<file path="config.mk">
export PLATFORM = asap7
export DESIGN_NAME = convertidor_binario_bcd
export DESIGN_NICKNAME = d
export VERILOG_FILES = /design/src/rtl/calc_pkg.sv /design/src/rtl/ajuste_digito.sv /design/src/rtl/convertidor_binario_bcd.sv
export SDC_FILE = /design/constraint.sdc
export NUM_CORES = 1
export LEC_CHECK = 0
export BUFFER_PORTS_ARGS = -buffer_cell BUFx2_ASAP7_75t_R
export CAP_MARGIN = 15
export CORE_MARGIN = 2
export CORE_UTILIZATION = 59
export CORNER = WC
export DETAILED_ROUTE_END_ITERATION = 10
export PLACE_DENSITY = 0.84
export SLEW_MARGIN = 5
export SYNTH_ARGS = -nofsm -noshare
export SYNTH_HDL_FRONTEND = slang
export SYNTH_SLANG_ARGS = --single-unit
export TNS_END_PERCENT = 30
</file>
<file path="constraint.sdc">
# times in ps, capacitances in fF
create_clock -name reloj -period 390 [get_ports reloj]
set_clock_uncertainty 10 [all_clocks]
set_input_delay 39 -clock reloj [delete_from_list [all_inputs] [get_ports reloj]]
set_output_delay 39 -clock reloj [all_outputs]
set_load 1 [all_outputs]
</file>
<file path="src/rtl/calc_pkg.sv">
// Shared definitions for the binary-to-BCD converter: FSM states, default
// sizing and the decimal range limit helper.
package calc_pkg;

  typedef enum logic [1:0] {
    REPOSO,
    DESPLAZA,
    FIN
  } estado_t;

  localparam int DIGITOS_DEF   = 5;
  localparam int ANCHO_BIN_DEF = 17;
  localparam int MAX_DECIMAL   = 99999;

  // Largest value representable with the given number of decimal digits.
  function automatic logic [63:0] max_decimal(input int digitos);
    logic [63:0] p;
    p = 64'd1;
    for (int i = 0; i < digitos; i++) p = p * 64'd10;
    return p - 64'd1;
  endfunction

endpackage

</file>
<file path="src/rtl/ajuste_digito.sv">
// Double-dabble digit correction: adds 3 to a BCD digit that is 5 or more so
// the following left shift carries correctly into the next decade.
module ajuste_digito (
  input  logic [3:0] digito,
  output logic [3:0] ajustado
);

  assign ajustado = (digito >= 4'd5) ? digito + 4'd3 : digito;

endmodule

</file>
<file path="src/rtl/convertidor_binario_bcd.sv">
// Sequential double-dabble binary-to-BCD converter, one shift per clock.
// Optional macro RANGO_CHECK_EN: saturate to all 9s and flag error_rango.
module convertidor_binario_bcd
  import calc_pkg::*;
#(
  parameter int DIGITOS   = DIGITOS_DEF,
  parameter int ANCHO_BIN = ANCHO_BIN_DEF
) (
  input  logic                   reloj,
  input  logic                   reset,
  input  logic                   inicio,
  input  logic [ANCHO_BIN-1:0]   entrada_bin,
  output logic [4*DIGITOS-1:0]   resultado_bcd,
  output logic                   terminado,
  output logic                   ocupado,
  output logic                   error_rango
);

  localparam int                   ANCHO_CNT = $clog2(ANCHO_BIN + 1);
  localparam logic [ANCHO_CNT-1:0] PASOS     = ANCHO_CNT'(ANCHO_BIN);
  localparam logic [ANCHO_CNT-1:0] UNO       = ANCHO_CNT'(1);

  estado_t                estado;
  logic [ANCHO_CNT-1:0]   contador;
  logic [ANCHO_BIN-1:0]   operando;
  logic [4*DIGITOS-1:0]   acumulador;
  logic [4*DIGITOS-1:0]   ajustado;

  for (genvar g = 0; g < DIGITOS; g++) begin : g_ajuste
    ajuste_digito u_ajuste (
      .digito  (acumulador[4*g +: 4]),
      .ajustado(ajustado[4*g +: 4])
    );
  end

`ifdef RANGO_CHECK_EN
  localparam logic [63:0] LIMITE = max_decimal(DIGITOS);
  logic fuera_rango;
`else
  assign error_rango = 1'b0;
`endif

  // NOTE: every register here uses <= so all updates see pre-edge values;
  // blocking assignments would let the shift read its own new result.
  always_ff @(posedge reloj or negedge reset) begin
    if (!reset) begin
      estado        <= REPOSO;
      contador      <= '0;
      operando      <= '0;
      acumulador    <= '0;
      resultado_bcd <= '0;
      terminado     <= 1'b0;
      ocupado       <= 1'b0;
`ifdef RANGO_CHECK_EN
      fuera_rango   <= 1'b0;
      error_rango   <= 1'b0;
`endif
    end else begin
      terminado <= 1'b0;
      case (estado)
        REPOSO: begin
          if (inicio) begin
            operando   <= entrada_bin;
            acumulador <= '0;
            contador   <= PASOS;
            ocupado    <= 1'b1;
            estado     <= DESPLAZA;
`ifdef RANGO_CHECK_EN
            fuera_rango <= 64'(entrada_bin) > LIMITE;
`endif
          end
        end
        DESPLAZA: begin
          // {digits, operand} shift as one register; the carry spilled out of
          // the top digit refills the operand LSB and never reaches its MSB
          // before the count runs out, so it is effectively discarded.
          acumulador <= {ajustado[4*DIGITOS-2:0], operando[ANCHO_BIN-1]};
          operando   <= {operando[ANCHO_BIN-2:0], ajustado[4*DIGITOS-1]};
          contador   <= contador - UNO;
          if (contador == UNO) estado <= FIN;
        end
        FIN: begin
          terminado <= 1'b1;
          ocupado   <= 1'b0;
          estado    <= REPOSO;
`ifdef RANGO_CHECK_EN
          error_rango   <= fuera_rango;
          resultado_bcd <= fuera_rango ? {DIGITOS{4'h9}} : acumulador;
`else
          resultado_bcd <= acumulador;
`endif
        end
        default: estado <= REPOSO;
      endcase
    end
  end

endmodule

</file>
### Word-level counts from Yosys, hierarchy flattened

Cells that the tools add are included.

| operators by class | value |
|---|---|
| magnitude comparators | 5 |
| equality and inequality tests | 5 |
| add/subtract/negate cells | 6 |
| muxes and demuxes | 17 |
| reductions and logical operators | 6 |

Operators by type and width:

| kind | number |
|---|---|
| one-hot mux 20 bit (2 select lines) | 1 |
| one-hot mux 17 bit (2 select lines) | 1 |
| adder 4 x 2 -> 4 bit, second input constant | 5 |
| greater-or-equal comparator 4 x 3 -> 1 bit, second input constant | 5 |
| two-way mux 20 bit | 1 |
| two-way mux 4 bit | 5 |
| two-way mux 17 bit | 1 |
| one-hot mux 5 bit (2 select lines) | 1 |
| AND reduction 2 bit | 3 |
| == test 5 x 1 -> 1 bit, second input constant | 1 |
| two-way mux 5 bit | 1 |
| subtractor 5 x 1 -> 5 bit, second input constant | 1 |
| two-way mux 2 bit | 2 |
| inequality test 2 bit, second input constant | 2 |
| one-hot mux 2 bit (2 select lines) | 1 |
| nonzero test 2 bit | 2 |
| == test 2 x 1 -> 1 bit, second input constant | 1 |
| == test 2 bit, second input constant | 1 |
| zero test 2 bit | 1 |
| two-way mux 1 bit | 2 |
| one-hot mux 1 bit (2 select lines) | 1 |

| word-level totals | value |
|---|---|
| bits in registers | 66 |
| input port bits | 20 |
| logic and storage cells | 46 |
| output and inout bits | 23 |

### Logic depth before layout (Yosys ltp)

Gate-level depths: netlist (run 1).

| depth | value |
|---|---|
| depth in word-level cells | 3 |
| mapped depth | 6 |
| mapped depth without buffers | 3 |

### Hierarchy

Synthesis (run 1) repeated with hierarchy kept, for this count alone.

| second synthesis, totals | value |
|---|---|
| cells, all modules | 378 |
| area, all modules | 51.992 sq um |

By module, submodules not included:

| module | seq. area each (sq um) | cells an instance | times used | area each (sq um) |
|---|---|---|---|---|
| convertidor_binario_bcd | 25.019 | 313 | 1 | 45.577 |
| ajuste_digito | 0.000 | 13 | 5 | 1.283 |

### Worst setup path before layout (run 1)

OpenSTA, ideal clock, no wires.

| path | value |
|---|---|
| path type | register to register |
| start point | reg estado[1] |
| end point | reg operando[10] |
| setup time | 35.7 ps |
| stages on the path, launching flop included | 5 |
| buffers on the path | 2 |
| setup slack | 73.0 ps |
| clock period less this slack | 317.0 ps |
| arrival | 271.3 ps |
| data required time | 344.3 ps |
| cell sequence | DFFASRHQNx1 -> INVx2 -> BUFx3 -> BUFx2 -> AO221x1 |

| between the ends | value |
|---|---|
| longest elaborated chain between the ends | 3 |
| elaborated cells between the ends (all ways) | 6 |
| those cells by class | eq/ne (2); mux (1); reduce/logical (3) |

RTL lines:

| item | RTL line | text |
|---|---|---|
| start, declared | convertidor_binario_bcd.sv:23 | `estado_t estado;` |
| start signal, assigned | convertidor_binario_bcd.sv:47 | `estado <= REPOSO;` |
| start signal, assigned | convertidor_binario_bcd.sv:67 | `estado <= DESPLAZA;` |
| start signal, assigned | convertidor_binario_bcd.sv:80 | `if (contador == UNO) estado <= FIN;` |
| == test 2 x 1 -> 1 bit or zero test 2 bit (tied branches) | convertidor_binario_bcd.sv:60 | `case (estado)` |
| nonzero test 2 bit (no line) or inequality test 2 bit (tied branches) | n/a |  |
| AND reduction 2 bit (no line) | n/a |  |
| end signal, assigned | convertidor_binario_bcd.sv:63 | `operando <= entrada_bin;` |
| end signal, assigned | convertidor_binario_bcd.sv:78 | `operando <= {operando[ANCHO_BIN-2:0], ajustado[4*DIGITOS-1]};` |
| end, declared | convertidor_binario_bcd.sv:25 | `logic [ANCHO_BIN-1:0] operando;` |

Parallel ways exist; a longest one is shown, timed or not.
A chain may end at the register's enable or synchronous reset.

### Worst setup path in the final report (run 1)

| path | value |
|---|---|
| start point | reg estado[1] |
| end point | reg acumulador[14] |

| between the ends | value |
|---|---|
| longest elaborated chain between the ends | 3 |
| elaborated cells between the ends (all ways) | 6 |
| those cells by class | eq/ne (2); mux (1); reduce/logical (3) |

RTL lines:

| item | RTL line | text |
|---|---|---|
| == test 2 x 1 -> 1 bit or zero test 2 bit (tied branches) | convertidor_binario_bcd.sv:60 |  |
| nonzero test 2 bit (no line) or inequality test 2 bit (tied branches) | n/a |  |
| AND reduction 2 bit (no line) | n/a |  |
| end signal, assigned | convertidor_binario_bcd.sv:77 | `acumulador <= {ajustado[4*DIGITOS-2:0], operando[ANCHO_BIN-1]};` |
| end, declared | convertidor_binario_bcd.sv:26 | `logic [4*DIGITOS-1:0] acumulador;` |

Parallel ways exist; a longest one is shown, timed or not.

==> impl_metrics.env, run 1 <==
export IMPL_run_status="completed"
export IMPL_fin_crit_sh=0.9384
export IMPL_fin_nets=497
export IMPL_routabilityCongestion=0.5613
export IMPL_synth_seq_area_share=0.4744
export IMPL_drc=0
export IMPL_cts_num_sinks=66
export IMPL_grt_setup_unrepaired="no"
export IMPL_power_mw=0.7119
export IMPL_core_um2=86.26
export IMPL_crit_type="reg2reg"
export IMPL_setup_viol_count_final=0
export IMPL_worstPathArrival_ps=422
export IMPL_rr_startpoint="estado[1]$_DFFE_PN0P_"
export IMPL_seq_power_share=0.368
export IMPL_min_from="entrada_bin[10]"
export IMPL_cts_buffer_depth=2
export IMPL_min_period_ps=366.0
export IMPL_worst_path_dominant_cell_family="flip-flops"
export IMPL_power_leakage_nw=572.4
export IMPL_crit_path_start="estado[1]$_DFFE_PN0P_"
export IMPL_reg2reg_setup_slack_ps=24
export IMPL_switching_share=0.3608
export IMPL_cts_hold_buffers=20
export IMPL_tritoncts="built"
export IMPL_ir_worst_vdd_mv=3.699
export IMPL_hold_path_class="in2reg"
export IMPL_start_util=0.6114
export IMPL_p_sw_mw=0.2568
export IMPL_required_ps=446
export IMPL_detail_route_antenna_nets=0
export IMPL_finalSetupTns_ps=0
export IMPL_cp_cell_sequence="BUFx2, AND5x1, AO221x2"
export IMPL_design_area_um2=61.32
export IMPL_m2_wire_length_um=345
export IMPL_avgViaCountPerCell=7.202
export IMPL_clkLatencyLatePin_ps=94
export IMPL_dieArea_um2=181.0
export IMPL_drtIter0Drc=274
export IMPL_clock_tree_htree_level_count=3
export IMPL_floorplan_io_pins=43
export IMPL_max_freq_mhz=2733
export IMPL_cp_start_kind="register"
export IMPL_nFillCells=414
export IMPL_power_internal_mw=0.4545
export IMPL_grt_max_degree=35
export IMPL_synthesis_area_per_instance_um2=0.1441
export IMPL_num_antenna_cells=0
export IMPL_horizontal_die_dimension_um=13.45
export IMPL_globalRoute_totalOverflow=0
export IMPL_vias=3961
export IMPL_share_comb_of_total_power=0.472
export IMPL_finalWirelength_um=1037
export IMPL_global_route_usage_total=0.06955
export IMPL_slew_violations=0
export IMPL_yosysUniqueCellTypes=31
export IMPL_grt_pass1_vias=3526
export IMPL_number_of_buffers_created_by_cts=9
export IMPL_post_cts_resized=0
export IMPL_timing_critical_path_fanout_max=25
export IMPL_clock_tree_root_cell="BUFx2_ASAP7_75t_R"
export IMPL_timing_critical_path_buf_inv=1
export IMPL_cp_slowest_stage_delay_ps=120
export IMPL_chipHeight_um=13.45
export IMPL_area_growth_pct=16.28
export IMPL_share_of_cells_above_drive_strength_1=0.2780
export IMPL_critPathSlowestCell="DFFASRHQNx1_ASAP7_75t_R"
export IMPL_clockPowerShare=0.160
export IMPL_synth_warnings=1
export IMPL_m4_wire_length_um=135
export IMPL_wire_length_of_the_first_global_routing_pass_um=1683
export IMPL_clock_transition_at_the_register_clock_pins_on_the_worst_setup_and_hold_paths_after_cts_ps=54
export IMPL_wl_m3_um=521
export IMPL_placement_io_buffers=41
export IMPL_first_pass_iters=4
export IMPL_synth_seq_cells=66
export IMPL_row_count=34
export IMPL_final_report_hold_violation_count=0
export IMPL_pwr_density_cell_mw_per_mm2=11610
export IMPL_cts_repair_timing_setup_buffer_count=0
export IMPL_synth_cells=366
export IMPL_actual_slew_at_the_worst_max_slew_pin_ps=229.8
export IMPL_placement_cell_area_um2=58.09
export IMPL_max_cap_violations=0
export IMPL_worstSetupEndpointType="register"
export IMPL_worst_slew_margin_rel=0.2819
export IMPL_hpwlAfterDp_um=705.7
export IMPL_detail_route_wl_per_cell_um=1.885
export IMPL_synthesis_area_um2=52.74
[stage by stage]
| stage | std cells | worst slack (ps) | hold WS, ps | util |
|---|---|---|---|---|
| after floorplan | 431 | 73.00 | 0.7522 | - |
| after global placement | 514 | 44.12 | 60.89 | 0.6734 |
| after detailed placement | 514 | 37.48 | 61.74 | 0.6734 |
| after CTS | 550 | 28.71 | 10.62 | 0.7110 |
| after global routing | 550 | 16.55 | 7.561 | 0.7110 |
| final | 550 | 24.04 | 12.26 | 0.7110 |
[cell usage after synthesis, drive strengths merged]
master,number,area (µm²)
INV,72,3.222
DFFASRHQN,66,25.02
AO21,39,3.426
BUF,37,3.543
AO221,27,3.995
OA21,24,2.449
AND3,23,2.012
AO22,19,2.493
AND5,11,1.283
AO32,11,1.283
NAND2,8,0.6998
AND4,7,0.7144
OA211,6,0.6998
XNOR2,5,0.8019
AND2,3,0.3791
AOI21,2,0.2333
NOR2,1,0.08748
OR3,1,0.08748
OR4,1,0.1021
OR5,1,0.1166
TIEHI,1,0.04374
TIELO,1,0.04374
[routing by layer]
layer,vias up,part of all wire,global-route usage
M7,-,0,0
M1,1450,-,-
M6,0,0,0
M3,374,0.50,0.1403
M5,0,0.034,0.02113
M2,2094,0.33,0.1562
M4,43,0.13,0.02173
[registers in the layout, summed over array words and instances, names as in the netlist]
signal / count
contador: 5
terminado: 1
resultado_bcd: 20
acumulador: 20
ocupado: 1
operando: 17
estado: 2
[layout by cell type (no fill, tap or decap), types with 2 or more instances in the layout]
| master | n |
|---|---|
| BUFx8_ASAP7_75t_R | 2 |
| AO221x1_ASAP7_75t_R | 23 |
| AOI21x1_ASAP7_75t_R | 2 |
| XNOR2x2_ASAP7_75t_R | 5 |
| BUFx10_ASAP7_75t_R | 3 |
| INVx3_ASAP7_75t_R | 3 |
| OA21x2_ASAP7_75t_R | 24 |
| AO221x2_ASAP7_75t_R | 4 |
| TIEHIx1_ASAP7_75t_R | 66 |
| INVx1_ASAP7_75t_R | 69 |
| AND2x4_ASAP7_75t_R | 2 |
| OA211x2_ASAP7_75t_R | 6 |
| BUFx2_ASAP7_75t_R | 76 |
| AND5x1_ASAP7_75t_R | 11 |
| AO21x1_ASAP7_75t_R | 38 |
| AND4x1_ASAP7_75t_R | 7 |
| AO22x1_ASAP7_75t_R | 19 |
| NAND2x1_ASAP7_75t_R | 8 |
| BUFx6f_ASAP7_75t_R | 3 |
| AO32x1_ASAP7_75t_R | 11 |
| DFFASRHQNx1_ASAP7_75t_R | 66 |
| AND3x1_ASAP7_75t_R | 23 |
[final timing paths]
| kind | end | depth (start not counted) |
|---|---|---|
| max in group asynchronous | acumulador[8]$_DFFE_PN0P_ | 5 |
| max reg2reg | acumulador[14]$_DFFE_PN0P_ | 3 |
| max | acumulador[14]$_DFFE_PN0P_ | 3 |
| min reg2reg | ocupado$_DFFE_PN0P_ | 2 |
| min in group asynchronous | operando[10]$_DFFE_PN0P_ | 5 |
| min | operando[10]$_DFFE_PN0P_ | 4 |
[cell families (layout without fill, tap and decap cells)]
group / after synthesis / count (layout) / share of synthesized area
AO/OA/AOI/OAI: 128 / 128 / 0.2765
buffers and inverters: 109 / 160 / 0.1283
flip-flops: 66 / 66 / 0.4744
AND/OR/NAND/NOR: 56 / 56 / 0.1040
XOR/XNOR: 5 / 5 / 0.01521
other: 2 / 67 / 0.001659
[final cells by class]
| type | count | area (µm²) | area share |
|---|---|---|---|
| tie cells | 67 | 2.931 | 0.04779 |
| well taps | 68 | 1.983 | 0.03233 |
| inverters | 72 | 3.222 | 0.05254 |
| repair buffers | 72 | 5.526 | 0.09011 |
| clock buffers | 14 | 1.618 | 0.02639 |
| flip-flops and latches | 66 | 25.02 | 0.4080 |
| clock inverters | 2 | 0.1604 | 0.002615 |
| multi-input cells | 189 | 20.86 | 0.3402 |
[power groups by stage]
stage	Combinational (mW)	Clock, mW	Sequential [mW]
finish	0.336	0.114	0.262
floorplan	0.318	0	0.257
global route	0.354	0.119	0.265
CTS	0.335	0.115	0.261
detailed placement	0.331	0	0.265
global placement	0.326	0	0.263
[worst reg2reg max path: cells and delay by family, from the launching register on]
kind / cells / stage delay [ps]
AOI/OAI and AO/OA: 1 / 34
buffers and inverters: 1 / 90
DFF: 1 / 120
and+or+nand+nor: 1 / 86
No activity file was read; power rests on OpenSTA's default activity.
==> run 2: changes to the inputs <==
ABC_AREA = 1   (was default)
MAX_ROUTING_LAYER = M5   (was default)
==> run 2 against run 1 <==
  * Die area down 3.1%
  * Register-to-register slack better by 13 ps
  * Hold slack worse by 4.2 ps
  * Critical endpoint is now acumulador[1]$_DFFE_PN0P_
  * Critical path type unchanged
  * Sequential share of layout area down 0.25 points
  * First-iteration DRC count down 67%
  * Highest routed layer unchanged
  * Non-clock buffer count up 17
  * Global-route usage up 1.7 points
  * Cell count up 1.1%
  * Critical path depth up 2
  * Area after synthesis down 4.3%
==> impl_metrics.env, run 2 <==
export IMPL_worst_slew_margin_rel=0.5166
export IMPL_power_mw=0.7664
export IMPL_first_pass_iters=3
export IMPL_finish_cell_count_without_fillers=556
export IMPL_grt_setup_unrepaired="no"
export IMPL_regToRegEndpoint="acumulador[1]$_DFFE_PN0P_"
export IMPL_min_period_ps=353.4
export IMPL_tritoncts="built"
export IMPL_ys_async_sr_fraction=1.000
export IMPL_synth_top_cells_by_count="DFFASRHQNx1_ASAP7_75t_R, INVx1_ASAP7_75t_R, NOR2x1_ASAP7_75t_R"
export IMPL_synth_seq_area_share=0.4960
export IMPL_core_um2=81.79
export IMPL_synth_top_cells_by_area="DFFASRHQNx1_ASAP7_75t_R, NOR2x1_ASAP7_75t_R, AOI221x1_ASAP7_75t_R, AO21x1_ASAP7_75t_R, INVx1_ASAP7_75t_R"
export IMPL_globalRoute_totalOverflow=0
export IMPL_clock_transition_at_the_register_clock_pins_on_the_worst_setup_and_hold_paths_after_cts_ps=51
export IMPL_timing_critical_path_fanout_max=28
export IMPL_synth_most_common_cell="DFFASRHQNx1_ASAP7_75t_R"
export IMPL_hold_path_class="in2reg"
export IMPL_placement_cell_area_um2=57.15
export IMPL_synth_cells=340
export IMPL_cp_cell_sequence="INVx2, AOI21x1, INVx3, NAND2x1, OAI21x1"
export IMPL_fin_nets=505
export IMPL_avgViaCountPerCell=6.254
export IMPL_rr_worst_depth=5
export IMPL_finalWirelength_um=909
export IMPL_row_count=33
export IMPL_pwr_density_cell_mw_per_mm2=12420
export IMPL_setup_viol_count_final=0
export IMPL_required_ps=444
export IMPL_rr_startpoint="estado[1]$_DFFE_PN0P_"
export IMPL_area_growth_pct=22.31
export IMPL_synthesis_area_um2=50.45
export IMPL_ir_worst_vdd_mv=4.109
export IMPL_routabilityCongestion=0.6156
export IMPL_share_of_cells_above_drive_strength_1=0.2449
export IMPL_run_status="completed"
export IMPL_synth_warnings=1
export IMPL_nFillCells=427
export IMPL_crit_type="reg2reg"
export IMPL_worstPathArrival_ps=408
export IMPL_clkLatencyLatePin_ps=97
export IMPL_postLayoutCoreUtil=0.7544
export IMPL_mostFrequentLayoutCell="BUFx2_ASAP7_75t_R"
export IMPL_postLayoutSetupSlackWorst_ps=36.64
export IMPL_cp_slowest_stage_delay_ps=121
export IMPL_post_place_cells=502
export IMPL_final_report_hold_violation_count=0
export IMPL_synth_largest_area_cell="DFFASRHQNx1_ASAP7_75t_R"
export IMPL_critPathSlowestCell="DFFASRHQNx1_ASAP7_75t_R"
export IMPL_grt_max_degree=44
export IMPL_chipHeight_um=13.25
export IMPL_start_util=0.6168
export IMPL_drc=0
export IMPL_global_route_usage_total=0.08618
export IMPL_max_cap_violations=0
export IMPL_final_cell_mix="BUFx2_ASAP7_75t_R, DFFASRHQNx1_ASAP7_75t_R, TIEHIx1_ASAP7_75t_R"
export IMPL_actual_slew_at_the_worst_max_slew_pin_ps=154.7
export IMPL_drtIter0Drc=91
export IMPL_number_of_buffers_created_by_cts=9
export IMPL_hpwlAfterDp_um=626.5
export IMPL_detail_route_wl_per_cell_um=1.635
export IMPL_grt_pass1_vias=3226
export IMPL_ys_flop_type="DFFASRHQNx1_ASAP7_75t_R"
export IMPL_worstHoldPathCells=5
export IMPL_slew_violations=0
export IMPL_cp_start_kind="register"
export IMPL_detail_route_antenna_nets=0
export IMPL_clock_tree_htree_level_count=3
export IMPL_post_cts_resized=0
export IMPL_layout_top_registers="acumulador x20, resultado_bcd x20, operando x17"
export IMPL_synth_seq_cells=66
export IMPL_cts_buffer_depth=2
export IMPL_worstSetupPathDepth=5
export IMPL_synth_top_area_frac=0.4960
export IMPL_placement_io_buffers=41
export IMPL_crit_path_end="acumulador[1]$_DFFE_PN0P_"
export IMPL_crit_path_start="estado[1]$_DFFE_PN0P_"
export IMPL_yosysUniqueCellTypes=23
export IMPL_num_antenna_cells=0
export IMPL_timing_critical_path_buf_inv=2
export IMPL_clock_tree_root_cell="BUFx2_ASAP7_75t_R"
export IMPL_worst_path_dominant_cell_family="flip-flops"
export IMPL_fin_crit_sh=0.9061
export IMPL_horizontal_die_dimension_um=13.25
export IMPL_design_area_um2=61.70
export IMPL_reg2reg_setup_slack_ps=37
export IMPL_power_leakage_nw=546.7
export IMPL_synthesis_area_per_instance_um2=0.1484
export IMPL_floorplan_io_pins=43
export IMPL_finalSetupTns_ps=0
export IMPL_wire_length_of_the_first_global_routing_pass_um=1557
export IMPL_dieArea_um2=175.5
export IMPL_cts_num_sinks=66
export IMPL_cts_repair_timing_setup_buffer_count=0
export IMPL_worstSetupEndpointType="register"
export IMPL_setup_slack_at_placement_ps=41.90
export IMPL_max_freq_mhz=2830
export IMPL_vias=3477
export IMPL_finalHoldWorstSlack_ps=8.057
## run 2: cell count changes after synthesis, moves of 11 or more
cell	before	now
NOR2x1_ASAP7_75t_R	1	39
AO221x1_ASAP7_75t_R	23	0
OA21x2_ASAP7_75t_R	24	1
OAI21x1_ASAP7_75t_R	0	20
AO22x1_ASAP7_75t_R	19	0
AOI221x1_ASAP7_75t_R	0	16
AOI21x1_ASAP7_75t_R	2	17
AND5x1_ASAP7_75t_R	11	0
AO32x1_ASAP7_75t_R	11	0
NAND2x1_ASAP7_75t_R	8	19
## run 2: worst min path at each step
stage                    from                       endpoint  slack, ps
3_5_place_dp            reset  resultado_bcd[10]$_DFFE_PN0P_         49
3_3_place_gp            reset  resultado_bcd[10]$_DFFE_PN0P_         48
5_1_grt        entrada_bin[0]        operando[0]$_DFFE_PN0P_          2
4_1_cts                 reset       operando[14]$_DFFE_PN0P_          1
6_report       entrada_bin[0]        operando[0]$_DFFE_PN0P_          8
2_1_floorplan           reset      acumulador[0]$_DFFE_PN0P_        0.8
## run 2: timing repair
action / 4_1_cts / 5_1_grt
endpoints found under the hold margin: 40 / 14
setup endpoints to repair: 0 / 0
hold buffers: 37 / 1
## run 2: tightest hold or removal path, cell delays in order
cell,delay [ps]
BUFx2_ASAP7_75t_R,24
BUFx2_ASAP7_75t_R,27
BUFx2_ASAP7_75t_R,27
AOI22x1_ASAP7_75t_R,14
OAI21x1_ASAP7_75t_R,11
## run 2: where the power goes
group	switching (mW)	internal (mW)	total, mW	leakage [nW]
combinational	0.190	0.161	0.351	364
sequential	0.0616	0.240	0.302	152
clock	0.0550	0.0586	0.114	30.3
total	0.306	0.460	0.766	547
## run 2: per-layer routing
metal	share of wire	wire, µm	global-route usage
M2	0.36	325	0.1459
M3	0.50	453	0.1308
M5	0.041	37	0.02394
M7	0	0	-
M6	0	0	-
M4	0.10	92	0.02294
## run 2: cell type report
type	count	area, µm²	area share
Sequential cell	66	25.02	0.4055
Inverter	67	2.989	0.04844
Clock inverter	2	0.1604	0.002599
Timing Repair Buffer	89	6.692	0.1085
Multi-Input combinational cell	185	20.37	0.3301
Clock buffer	14	1.618	0.02623
Tap cell	66	1.925	0.03119
Tie cell	67	2.931	0.04750
## run 2: cell families after synthesis
logic type,share of synthesized area
buffers and inverters,0.09855
AO/OA/AOI/OAI,0.2286
XOR/XNOR,0.03179
other,0.001734
flip-flops,0.4960
AND/OR/NAND/NOR,0.1434
